[config.mk]
export PLATFORM = asap7
export DESIGN_NAME = dcache_wb
export DESIGN_NICKNAME = d
export VERILOG_FILES = /design/src/rtl/dcache_wb.sv
export SDC_FILE = /design/constraint.sdc
export NUM_CORES = 2
export LEC_CHECK = 0
export CORE_MARGIN = 0.5
export CORE_UTILIZATION = 44
export CORNER = BC
export CTS_BUF_LIST = BUFx4_ASAP7_75t_R BUFx8_ASAP7_75t_R BUFx16f_ASAP7_75t_R
export DETAILED_ROUTE_END_ITERATION = 10
export DONT_BUFFER_PORTS = 1
export PLACE_DENSITY = 0.7
export RECOVER_POWER = 25
export SLEW_MARGIN = 40
export SYNTH_ARGS = -nofsm -noshare
export SYNTH_HDL_FRONTEND = slang
export SYNTH_SLANG_ARGS = --single-unit
[constraint.sdc]
# times in ps, capacitances in fF
create_clock -name clk -period 415 [get_ports clk]
set_input_delay 41.5 -clock clk [delete_from_list [all_inputs] [get_ports clk]]
set_output_delay 41.5 -clock clk [all_outputs]
set_load 5 [all_outputs]
[src/rtl/dcache_wb.sv]
// Direct-mapped, write-back, write-allocate data cache: 8 lines x 4 words.
// Memory traffic is whole lines; the processor address is held stable while stalled.
module dcache_wb (
  input  logic         clk,
  input  logic         proc_reset,
  input  logic         proc_read,
  input  logic         proc_write,
  input  logic [29:0]  proc_addr,
  input  logic [31:0]  proc_wdata,
  output logic [31:0]  proc_rdata,
  output logic         proc_stall,
  output logic         mem_read,
  output logic         mem_write,
  output logic [27:0]  mem_addr,
  output logic [127:0] mem_wdata,
  input  logic [127:0] mem_rdata,
  input  logic         mem_ready
);

  // COMPARE: serve hits / detect misses; WRITEBACK: evict dirty victim;
  // ALLOCATE: fetch line; REFILL: one settle cycle before the retried hit.
  typedef enum logic [1:0] {
    S_COMPARE   = 2'd0,
    S_WRITEBACK = 2'd1,
    S_ALLOCATE  = 2'd2,
    S_REFILL    = 2'd3
  } state_t;

  state_t       state_q, state_d;
  logic [7:0]   valid_q;
  logic [7:0]   dirty_q;
  logic [24:0]  tag_q  [8];
  logic [31:0]  data_q [8][4];

  logic [2:0]   idx;
  logic [24:0]  tag;
  logic [1:0]   off;
  logic         req;
  logic         hit;
  logic         write_hit;
  logic         fill;
  logic         clr_dirty;

  assign idx = proc_addr[4:2];
  assign tag = proc_addr[29:5];
  assign off = proc_addr[1:0];
  assign req = proc_read | proc_write;
  assign hit = valid_q[idx] && (tag_q[idx] == tag) && req;

  always_comb begin
    state_d    = state_q;
    proc_stall = 1'b0;
    proc_rdata = 32'd0;
    mem_read   = 1'b0;
    mem_write  = 1'b0;
    mem_addr   = 28'd0;
    mem_wdata  = 128'd0;
    write_hit  = 1'b0;
    fill       = 1'b0;
    clr_dirty  = 1'b0;
    unique case (state_q)
      S_COMPARE: begin
        if (hit) begin
          if (proc_read) proc_rdata = data_q[idx][off];
          write_hit = proc_write;
        end else if (req) begin
          proc_stall = 1'b1;
          state_d    = (valid_q[idx] && dirty_q[idx]) ? S_WRITEBACK : S_ALLOCATE;
        end
      end
      S_WRITEBACK: begin
        proc_stall = 1'b1;
        mem_write  = 1'b1;
        mem_addr   = {tag_q[idx], idx};
        mem_wdata  = {data_q[idx][3], data_q[idx][2], data_q[idx][1], data_q[idx][0]};
        if (mem_ready) begin
          clr_dirty = 1'b1;
          state_d   = S_ALLOCATE;
        end
      end
      S_ALLOCATE: begin
        proc_stall = 1'b1;
        mem_read   = 1'b1;
        mem_addr   = proc_addr[29:2];
        if (mem_ready) begin
          fill    = 1'b1;
          state_d = S_REFILL;
        end
      end
      S_REFILL: begin
        proc_stall = 1'b1;
        state_d    = S_COMPARE;
      end
      default: state_d = S_COMPARE;
    endcase
  end

  always_ff @(posedge clk) begin
    if (proc_reset) begin
      state_q <= S_COMPARE;
      valid_q <= 8'd0;
      dirty_q <= 8'd0;
      for (int i = 0; i < 8; i++) begin
        tag_q[i] <= 25'd0;
        for (int j = 0; j < 4; j++) data_q[i][j] <= 32'd0;
      end
    end else begin
      state_q <= state_d;
      if (write_hit) begin
        data_q[idx][off] <= proc_wdata;
        dirty_q[idx]     <= 1'b1;
      end
      if (clr_dirty) dirty_q[idx] <= 1'b0;
      if (fill) begin
        for (int w = 0; w < 4; w++) data_q[idx][w] <= mem_rdata[w*32 +: 32];
        tag_q[idx]   <= tag;
        valid_q[idx] <= 1'b1;
        dirty_q[idx] <= 1'b0;
      end
    end
  end

endmodule

[asap7_excerpts/config.mk]
# Some lines of asap7/config.mk
# A value set with ?= is a default, which the design's own settings replace.
export DONT_USE_CELLS          = *x1p*_ASAP7* *xp*_ASAP7*
export DONT_USE_CELLS          += SDF* ICG*
export PLACE_DENSITY ?= 0.60
export MIN_ROUTING_LAYER       ?= M2
export MIN_CLK_ROUTING_LAYER   ?= M4
export MAX_ROUTING_LAYER       ?= M7
[asap7_excerpts/tech.lef]
# Some lines of asap7/lef/asap7_tech_1x_201209.lef
LAYER M2
  TYPE ROUTING ;
  DIRECTION HORIZONTAL ;
  WIDTH 0.018 ;
  PITCH 0.045 0.036 ;
END M2
LAYER M3
  TYPE ROUTING ;
  DIRECTION VERTICAL ;
  PITCH 0.036 ;
  WIDTH 0.018 ;
END M3
LAYER M4
  TYPE ROUTING ;
  DIRECTION HORIZONTAL ;
  PITCH 0.048 ;
  WIDTH 0.024 ;
END M4
LAYER M5
  TYPE ROUTING ;
  DIRECTION VERTICAL ;
  PITCH 0.048 ;
  WIDTH 0.024 ;
END M5
LAYER M6
  TYPE ROUTING ;
  DIRECTION HORIZONTAL ;
  PITCH 0.064 ;
  WIDTH 0.032 ;
END M6
LAYER M7
  TYPE ROUTING ;
  DIRECTION VERTICAL ;
  PITCH 0.064 ;
  WIDTH 0.032 ;
  TYPE ROUTING ;
  DIRECTION VERTICAL ;
END M7
# Some lines of asap7/lef/asap7sc7p5t_28_R_1x_220121a.lef
SITE asap7sc7p5t
  CLASS CORE ;
  SIZE 0.054 BY 0.270 ;
END asap7sc7p5t
[asap7_excerpts/setRC.tcl]
# Some lines of asap7/setRC.tcl
# Resistance in kohm and capacitance in fF, per um of wire. Final timing uses extracted values instead.
set_layer_rc -layer M2 -resistance 4.62311E-02 -capacitance 1.84542E-01
set_layer_rc -layer M3 -resistance 3.63251E-02 -capacitance 1.53955E-01
set_layer_rc -layer M4 -resistance 2.03083E-02 -capacitance 1.89434E-01
set_layer_rc -layer M5 -resistance 1.93005E-02 -capacitance 1.71593E-01
set_layer_rc -layer M6 -resistance 1.18619E-02 -capacitance 1.76146E-01
set_layer_rc -layer M7 -resistance 1.25311E-02 -capacitance 1.47030E-01
set_wire_rc -signal -resistance 3.23151E-02 -capacitance 1.73323E-01
set_wire_rc -clock -resistance 5.13971E-02 -capacitance 1.44549E-01
[asap7_excerpts/cells.lib]
/* Excerpt of the cell library that the flow read, with its values unchanged. Cells: for some kinds
   of gate, the type with the most total area after synthesis. Some cells of the worst setup path
   after layout are included. Some of that path's arcs have their delay table, with only the index
   points near the path's slews and loads. Where several tables fit an arc's edges, the slowest sets
   its delay; tables that set no delay on this path are left out. Further tables are examples, with
   their first few index points only. Units and nominal conditions, the same in each file, are given
   once. Other cells, attributes and tables are omitted. */
/* asap7/lib/NLDM/asap7sc7p5t_AO_RVT_FF_nldm_211120.lib.gz */
library (asap7sc7p5t_AO_RVT_FF_nldm_211120) {
  delay_model : table_lookup;
  capacitive_load_unit (1,ff);
  leakage_power_unit : "1pW";
  time_unit : "1ps";
  voltage_unit : "1V";
  nom_temperature : 0;
  nom_voltage : 0.77;
  operating_conditions (PVT_0P77V_0C) {
    process : 1;
    temperature : 0;
    voltage : 0.77;
  }
  lu_table_template (delay_template_7x7_x1) {
    variable_1 : input_net_transition;
    variable_2 : total_output_net_capacitance;
  }
  power_lut_template (power_template_7x7_x1) {
    variable_1 : input_transition_time;
    variable_2 : total_output_net_capacitance;
  }
  cell (AO31x2_ASAP7_75t_R) {
    area : 0.23328;
    leakage_power () {
      value : 141.733;
    }
    pin (Y) {
      direction : output;
      function : "(A1 * A2 * A3) + (B)";
      internal_power () {
        related_pin : "B";
        when : "(!A1 * !A2 * !A3)";
        rise_power (power_template_7x7_x1) {
          index_1 ("5, 10");
          index_2 ("1.44, 2.88, 5.76");
          values ( \
            "0.177666, 0.188503, 0.199898", \
            "0.165743, 0.174831, 0.186304" \
          );
        }
      }
    }
    pin (A1) {
      direction : input;
      capacitance : 1.23661;
    }
    pin (A2) {
      direction : input;
      capacitance : 1.15767;
    }
    pin (A3) {
      direction : input;
      capacitance : 1.1476;
    }
    pin (B) {
      direction : input;
      capacitance : 0.995971;
    }
  }
  cell (AO32x1_ASAP7_75t_R) {
    area : 0.11664;
    pin (Y) {
      direction : output;
      function : "(A1 * A2 * A3) + (B1 * B2)";
      timing () {
        related_pin : "B1";
        timing_sense : positive_unate;
        timing_type : combinational;
        when : "(A1 * A2 * !A3 * B2)";
        cell_rise (delay_template_7x7_x1) {
          index_1 ("5, 10");
          index_2 ("0.72, 1.44, 2.88");
          values ( \
            "16.8329, 19.613, 24.254", \
            "18.3232, 21.0975, 25.7432" \
          );
        }
      }
    }
    pin (A1) {
      direction : input;
      capacitance : 0.555933;
    }
    pin (A2) {
      direction : input;
      capacitance : 0.469737;
    }
    pin (A3) {
      direction : input;
      capacitance : 0.517448;
    }
    pin (B1) {
      direction : input;
      capacitance : 0.485909;
    }
    pin (B2) {
      direction : input;
      capacitance : 0.443089;
    }
  }
}
/* asap7/lib/NLDM/asap7sc7p5t_INVBUF_RVT_FF_nldm_220122.lib.gz */
library (asap7sc7p5t_INVBUF_RVT_FF_nldm_211120) {
  lu_table_template (delay_template_7x7_x1) {
    variable_1 : input_net_transition;
    variable_2 : total_output_net_capacitance;
  }
  cell (BUFx16f_ASAP7_75t_R) {
    area : 0.32076;
    pin (Y) {
      direction : output;
      function : "A";
      timing () {
        related_pin : "A";
        timing_sense : positive_unate;
        timing_type : combinational;
        cell_fall (delay_template_7x7_x1) {
          index_1 ("5, 10, 20, 40, 80");
          index_2 ("92.16, 184.32");
          values ( \
            "30.6603, 46.48", \
            "32.3542, 48.1781", \
            "35.5631, 51.3847", \
            "40.966, 56.8018", \
            "48.6164, 64.4996" \
          );
        }
      }
    }
    pin (A) {
      direction : input;
      capacitance : 2.5975;
    }
  }
  cell (BUFx2_ASAP7_75t_R) {
    area : 0.0729;
    leakage_power () {
      value : 86.9786;
    }
    pin (Y) {
      direction : output;
      function : "A";
      timing () {
        related_pin : "A";
        timing_sense : positive_unate;
        timing_type : combinational;
        cell_fall (delay_template_7x7_x1) {
          index_1 ("5, 10");
          index_2 ("1.44, 2.88, 5.76, 11.52");
          values ( \
            "13.3951, 15.6055, 19.421, 26.363", \
            "15.033, 17.2451, 21.0313, 27.9712" \
          );
        }
      }
    }
    pin (A) {
      direction : input;
      capacitance : 0.577042;
    }
  }
  cell (INVx1_ASAP7_75t_R) {
    area : 0.04374;
    pin (Y) {
      direction : output;
      function : "!A";
      timing () {
        related_pin : "A";
        timing_sense : negative_unate;
        timing_type : combinational;
        cell_rise (delay_template_7x7_x1) {
          index_1 ("10, 20");
          index_2 ("0.72, 1.44");
          values ( \
            "6.61307, 8.77241", \
            "8.68634, 11.5546" \
          );
        }
      }
    }
    pin (A) {
      direction : input;
      capacitance : 0.683716;
    }
  }
}
/* asap7/lib/NLDM/asap7sc7p5t_OA_RVT_FF_nldm_211120.lib.gz */
library (asap7sc7p5t_OA_RVT_FF_nldm_211120) {
  cell (OAI22x1_ASAP7_75t_R) {
    area : 0.1458;
    leakage_power () {
      value : 120.078;
    }
    pin (Y) {
      direction : output;
      function : "(!A1 * !A2) + (!B1 * !B2)";
    }
    pin (A1) {
      direction : input;
      capacitance : 1.19764;
    }
    pin (A2) {
      direction : input;
      capacitance : 1.33519;
    }
    pin (B1) {
      direction : input;
      capacitance : 1.10439;
    }
    pin (B2) {
      direction : input;
      capacitance : 1.24926;
    }
  }
}
/* asap7/lib/NLDM/asap7sc7p5t_SIMPLE_RVT_FF_nldm_211120.lib.gz */
library (asap7sc7p5t_SIMPLE_RVT_FF_nldm_250407) {
  lu_table_template (delay_template_7x7) {
    variable_1 : input_net_transition;
    variable_2 : total_output_net_capacitance;
  }
  cell (OR3x1_ASAP7_75t_R) {
    area : 0.08748;
    cell_leakage_power : 72.8067;
    leakage_power () {
      value : 72.8067;
    }
    pin (Y) {
      direction : output;
      function : "(A) + (B) + (C)";
      timing () {
        related_pin : "B";
        timing_sense : positive_unate;
        timing_type : combinational;
        cell_fall (delay_template_7x7) {
          index_1 ("80, 160, 320");
          index_2 ("0.72, 1.44");
          values ( \
            "31.447, 34.216", \
            "40.3625, 43.3191", \
            "54.7927, 58.0733" \
          );
        }
      }
    }
    pin (A) {
      direction : input;
      capacitance : 0.653695;
    }
    pin (B) {
      direction : input;
      capacitance : 0.613187;
    }
    pin (C) {
      direction : input;
      capacitance : 0.646268;
    }
  }
}
/* asap7/lib/NLDM/asap7sc7p5t_SEQ_RVT_FF_nldm_220123.lib */
library (asap7sc7p5t_SEQ_RVT_FF_nldm_220123) {
  power_lut_template (passive_power_template_7x1) {
    variable_1 : input_transition_time;
  }
  cell (DFFHQNx1_ASAP7_75t_R) {
    area : 0.2916;
    leakage_power () {
      value : 150.698;
    }
    pin (QN) {
      direction : output;
      function : "IQN";
    }
    pin (CLK) {
      direction : input;
      capacitance : 0.52201;
      internal_power () {
        when : "(!D * !QN)";
        fall_power (passive_power_template_7x1) {
          index_1 ("5, 10, 20");
          values ( \
            "0.729938, 0.724046, 0.718802" \
          );
        }
      }
    }
    pin (D) {
      direction : input;
      capacitance : 0.62135;
    }
    ff (IQN,IQNN) {
      clocked_on : "CLK";
      next_state : "!D";
    }
  }
}
======== Use of the excerpt's cells after synthesis ========
cells by type
  library cell                   number  area (µm²)
  DFFHQNx1                       1,242   362.167
  AO31x2                         376     87.713
  AO32x1                         659     76.866
  OAI22x1                        507     73.921
  OR3x1                          800     69.984
  BUFx2                          941     68.599
  INVx1                          713     31.187
  types not in the excerpt (32)  2,131   217.869
  all cells                      7,369   988.305

======== Cell delays on the worst setup path of the routed design ========
Extracted parasitics: loads include the wires, and delays are computed at the effective capacitance, not at the whole load.
launch
  kind .................................... in2reg
  arrival at the input port ............... 41.5 ps
arcs
  library cell  timing arc  edge in and out  wire delay to the input (ps)  slew at the input (ps)  fanout  load (fF)  arc delay (ps)
  BUFx2         A -> Y      fall -> fall     0.1                           0.2                     1       0.83       10.9
  BUFx2         A -> Y      fall -> fall     0.1                           5.4                     2       3.25       16.2
  BUFx24        A -> Y      fall -> fall     0.1                           11.6                    1       2.71       19.2
  BUFx24        A -> Y      fall -> fall     0.2                           6.9                     123     138.66     26.2
  BUFx24        A -> Y      fall -> fall     12.1                          66.5                    4       6.98       34.2
  BUFx3         A -> Y      fall -> fall     1.8                           11.6                    10      14.64      22.1
  BUFx24        A -> Y      fall -> fall     6.5                           36.4                    1       2.85       26.9
  BUFx24        A -> Y      fall -> fall     0.3                           7.8                     9       10.03      18.9
  BUFx16f       A -> Y      fall -> fall     2.1                           11.4                    105     104.77     20.4
  BUFx24        A -> Y      fall -> fall     18.9                          77.0                    38      39.60      38.4
  BUFx16f       A -> Y      fall -> fall     10.3                          41.0                    105     101.29     26.6
  OR3x1         B -> Y      fall -> fall     88.2                          277.6                   1       0.73       51.0
  INVx1         A -> Y      fall -> rise     0.1                           12.8                    1       0.58       6.7
  AO32x1        B1 -> Y     rise -> rise     0.0                           7.4                     1       0.75       17.7
at the end point
  data arrival time ....................... 517.7 ps
  data required time ...................... 479.6 ps
  path slack .............................. -38.0 ps

==> flow_results.xml <==
<?xml version="1.0" encoding="UTF-8"?>
<metrics>
  <group name="critical_path">
    <metric name="setup.worst_path.start_class" unit="">primary input</metric>
    <metric name="cp_max_fo" unit="">123</metric>
    <metric name="worst_setup_path_type" unit="">in2reg</metric>
    <metric name="required_time_worst_endpoint" unit="ps">480</metric>
    <metric name="worstSetupEndpointType" unit="">register</metric>
    <metric name="cp.arrival" unit="ps">518</metric>
  </group>
  <group name="global_routing">
    <metric name="grt.overflow.total" unit="">0</metric>
    <metric name="first_pass_grt_wire_length" unit="µm">48000</metric>
    <metric name="via_count_of_the_first_global_routing_pass" unit="">69000</metric>
    <metric name="groute.usage.overall" unit="%">17.3</metric>
    <metric name="pin_count_of_the_biggest_net_entering_global_routing" unit="">259</metric>
  </group>
  <group name="floorplanning">
    <metric name="io_pins" unit="">386</metric>
    <metric name="num_rows" unit="">175</metric>
    <metric name="initial_core_util" unit="%">44.2</metric>
    <metric name="die_area" unit="µm²">2340</metric>
    <metric name="die_w" unit="µm">48.4</metric>
    <metric name="die-height" unit="µm">48.4</metric>
    <metric name="core_area" unit="µm²">2240</metric>
  </group>
  <group name="pwr">
    <metric name="share_clk_of_total_power" unit="%">34.5</metric>
    <metric name="switchingPower" unit="mW">3.08</metric>
    <metric name="power.internal" unit="mW">7.05</metric>
    <metric name="post-layout-total-power" unit="mW">10.1</metric>
    <metric name="p_per_cell_area" unit="nW/µm²">9590</metric>
    <metric name="swShare" unit="%">30.4</metric>
    <metric name="cellLeakagePower" unit="nW">700</metric>
    <metric name="sequential_share_of_power" unit="%">47.2</metric>
    <metric name="p_comb_share" unit="%">18.3</metric>
    <metric name="vdd_drop_max" unit="mV">4.81</metric>
  </group>
  <group name="sta">
    <metric name="hold_violations" unit="">0</metric>
    <metric name="worstMarginPinSlew" unit="ps">300</metric>
    <metric name="worst_slew_margin_rel" unit="%">6.15</metric>
    <metric name="slew_violations" unit="">0</metric>
    <metric name="setup-violations-final" unit="">104</metric>
    <metric name="final_period_minus_worst_setup_slack" unit="ps">453</metric>
    <metric name="fmax" unit="MHz">2210</metric>
    <metric name="rsz0062_at_grt" unit="">true</metric>
    <metric name="final.setup_skew" unit="ps">13.4</metric>
    <metric name="totalNegativeSetupSlack" unit="ps">-2059</metric>
    <metric name="finalCritPeriodShare" unit="%">109</metric>
    <metric name="final.setup.worst_slack" unit="ps">-38.0</metric>
  </group>
  <group name="routing">
    <metric name="drc_errors" unit="">0</metric>
    <metric name="wirelength_m2" unit="µm">10200</metric>
    <metric name="routed_wl" unit="µm">35500</metric>
    <metric name="ant_nets" unit="">0</metric>
    <metric name="num_vias" unit="">81600</metric>
    <metric name="post_drt_via_cell_ratio" unit="">10.4</metric>
    <metric name="m4WireLength" unit="µm">7600</metric>
    <metric name="detailroute.wirelength.m3" unit="µm">15600</metric>
    <metric name="drtIter0Drc" unit="">2620</metric>
    <metric name="drt-wirelength-per-cell" unit="µm">4.53</metric>
    <metric name="drt_pre_antenna_iters" unit="">6</metric>
    <metric name="highest-signal-layer" unit="">M7</metric>
  </group>
  <group name="synthesis">
    <metric name="sequential_element_share_of_the_synthesized_area" unit="%">36.6</metric>
    <metric name="synth.ff_latch_count" unit="">1242</metric>
    <metric name="synth_warnings" unit="">1</metric>
    <metric name="synthMostInstantiatedCell" unit="">DFFHQNx1_ASAP7_75t_R</metric>
    <metric name="synth_top_area_share" unit="%">36.6</metric>
    <metric name="synth.avg_cell_area" unit="µm²">0.134</metric>
    <metric name="synthCells" unit="">7369</metric>
    <metric name="synth_fp_nets" unit="">7564</metric>
    <metric name="synth_top_area_cell" unit="">DFFHQNx1_ASAP7_75t_R</metric>
    <metric name="synth_flop_cell" unit="">DFFHQNx1_ASAP7_75t_R</metric>
    <metric name="yosys-top-cells-count" unit="">DFFHQNx1_ASAP7_75t_R, BUFx2_ASAP7_75t_R, OR3x1_ASAP7_75t_R</metric>
    <metric name="async_flop_share" unit="%">0</metric>
    <metric name="synth_area_leaders" unit="">DFFHQNx1_ASAP7_75t_R, AO31x2_ASAP7_75t_R, AO32x1_ASAP7_75t_R</metric>
    <metric name="synth_cell_type_count" unit="">39</metric>
    <metric name="synthesis.area" unit="µm²">988</metric>
  </group>
  <group name="clock_network">
    <metric name="cts-buffers-inserted" unit="">66</metric>
    <metric name="clock_tree_from_tritoncts" unit="">done</metric>
    <metric name="cts_root_buf" unit="">BUFx16f_ASAP7_75t_R</metric>
    <metric name="clk_transition_reported_paths" unit="ps">21</metric>
    <metric name="worst_skew_pair.late_latency" unit="ps">83</metric>
    <metric name="clock_path_buffers" unit="">3</metric>
    <metric name="cts_htree_levels" unit="">3</metric>
    <metric name="cts.sink_count" unit="">1242</metric>
  </group>
  <group name="layout">
    <metric name="layout_overhead_on_the_synthesized_area" unit="%">6.96</metric>
    <metric name="num-nets-final" unit="">7532</metric>
    <metric name="fin_area" unit="µm²">1060</metric>
    <metric name="antenna_cells_inserted" unit="">0</metric>
    <metric name="layout-drive-gt1-share" unit="%">32.0</metric>
  </group>
  <group name="run_status">
    <metric name="status" unit="">finished, violations left</metric>
    <metric name="failed_checks" unit="">setup timing</metric>
  </group>
  <group name="placement">
    <metric name="port-buffer-count" unit="">0</metric>
    <metric name="placedInstanceArea" unit="µm²">992</metric>
    <metric name="dp_hpwl" unit="µm">22500</metric>
    <metric name="finalWeightedCongestion" unit="">0.649</metric>
    <metric name="worst_case_setup_slack_after_placement" unit="ps">-55.3</metric>
  </group>
  <group name="job">
    <metric name="cap_viol_max_count" unit="">0</metric>
  </group>
  <group name="hold_path">
    <metric name="worstHoldPathType" unit="">in2reg</metric>
  </group>
</metrics>
## power groups by stage
stage / Sequential, mW / Combinational (mW) / Clock, mW
2_1_floorplan: 4.93 / 1.35 / 0
3_3_place_gp: 4.94 / 1.63 / 0
3_5_place_dp: 4.94 / 1.64 / 0
4_1_cts: 4.79 / 1.74 / 3.46
5_1_grt: 4.78 / 1.87 / 3.58
6_report: 4.78 / 1.85 / 3.50
## cell families after synthesis
| kind of cell | synth area share, % |
|---|---|
| XOR/XNOR | 0.162 |
| AND/OR/NAND/NOR | 16.1 |
| AO/OA/AOI/OAI | 36.8 |
| flip-flops | 36.6 |
| buffers and inverters | 10.3 |
## cell usage in the layout, fill, tap and decap left out, types with 12 or more instances in the layout
master	instances
AND2x2_ASAP7_75t_R	223
AO21x1_ASAP7_75t_R	195
AO22x1_ASAP7_75t_R	34
AO31x2_ASAP7_75t_R	376
AO32x1_ASAP7_75t_R	659
AOI21x1_ASAP7_75t_R	27
BUFx12f_ASAP7_75t_R	15
BUFx16f_ASAP7_75t_R	91
BUFx2_ASAP7_75t_R	331
BUFx24_ASAP7_75t_R	12
BUFx3_ASAP7_75t_R	264
BUFx6f_ASAP7_75t_R	215
DFFHQNx1_ASAP7_75t_R	1242
INVx1_ASAP7_75t_R	712
INVx2_ASAP7_75t_R	17
NAND2x1_ASAP7_75t_R	71
NOR2x1_ASAP7_75t_R	392
OA211x2_ASAP7_75t_R	469
OA21x2_ASAP7_75t_R	137
OAI21x1_ASAP7_75t_R	212
OAI22x1_ASAP7_75t_R	507
OR2x2_ASAP7_75t_R	100
OR3x1_ASAP7_75t_R	794
OR4x1_ASAP7_75t_R	131
## sequential cells by signal, summed over array words and instances, names as in the netlist
name     flops
state_q      2
valid_q      8
dirty_q      8
tag_q      200
data_q    1024
## critical path, stage by stage
cell and delay (ps):
BUFx2_ASAP7_75t_R 11, BUFx2_ASAP7_75t_R 16, BUFx24_ASAP7_75t_R 19, BUFx24_ASAP7_75t_R 26, BUFx24_ASAP7_75t_R 34, BUFx3_ASAP7_75t_R 22
BUFx24_ASAP7_75t_R 27, BUFx24_ASAP7_75t_R 19, BUFx16f_ASAP7_75t_R 20, BUFx24_ASAP7_75t_R 38, BUFx16f_ASAP7_75t_R 27, OR3x1_ASAP7_75t_R 51
INVx1_ASAP7_75t_R 7, AO32x1_ASAP7_75t_R 18
## routing by layer
layer | vias to the layer above | global-route usage, %
M7 | - | 0.241
M5 | 88 | 5.86
M1 | 27000 | -
M3 | 9410 | 31.8
M4 | 1017 | 10.8
M6 | 9 | 0.593
M2 | 44100 | 36.6
## final timing paths
kind                    endpoint           from  cells past startpoint  slack [ps]
hold reg to reg       valid_q[7]     valid_q[7]                      1          37
setup reg to reg  data_q[3][108]    tag_q[1][9]                     11          10
hold / removal    data_q[7][119]  mem_rdata[23]                      3          11
setup / recovery   data_q[6][46]     proc_reset                     14         -38
## final cells by class
type / count / area (µm²)
Clock inverter: 31 / 4.16
Multi-Input combinational cell: 4449 / 526
Timing Repair Buffer: 863 / 95.3
Clock buffer: 88 / 24.9
Fill cell: 10000 / 1180
Sequential cell: 1242 / 362
Tap cell: 438 / 12.8
Inverter: 715 / 31.4
## timing repair
action,4_1_cts,5_1_grt
pin swaps,8,7
hold buffers,331,0
gates resized for setup,8,35
setup buffers,8,8
cloned,1,13
endpoints found under the hold margin,1060,0
setup endpoints to repair,32,638
## through the flow
stage | utilization (%) | hold WS (ps) | std cells
after detailed placement | 44.4 | 36.4 | 7333
after CTS | 46.8 | 0.0740 | 7790
final | 47.3 | 11.4 | 7826
after floorplan | - | 35.5 | 7369
after global routing | 47.3 | 6.50 | 7826
after global placement | 44.3 | 36.1 | 7329
Power figures use the tool's default switching activity.
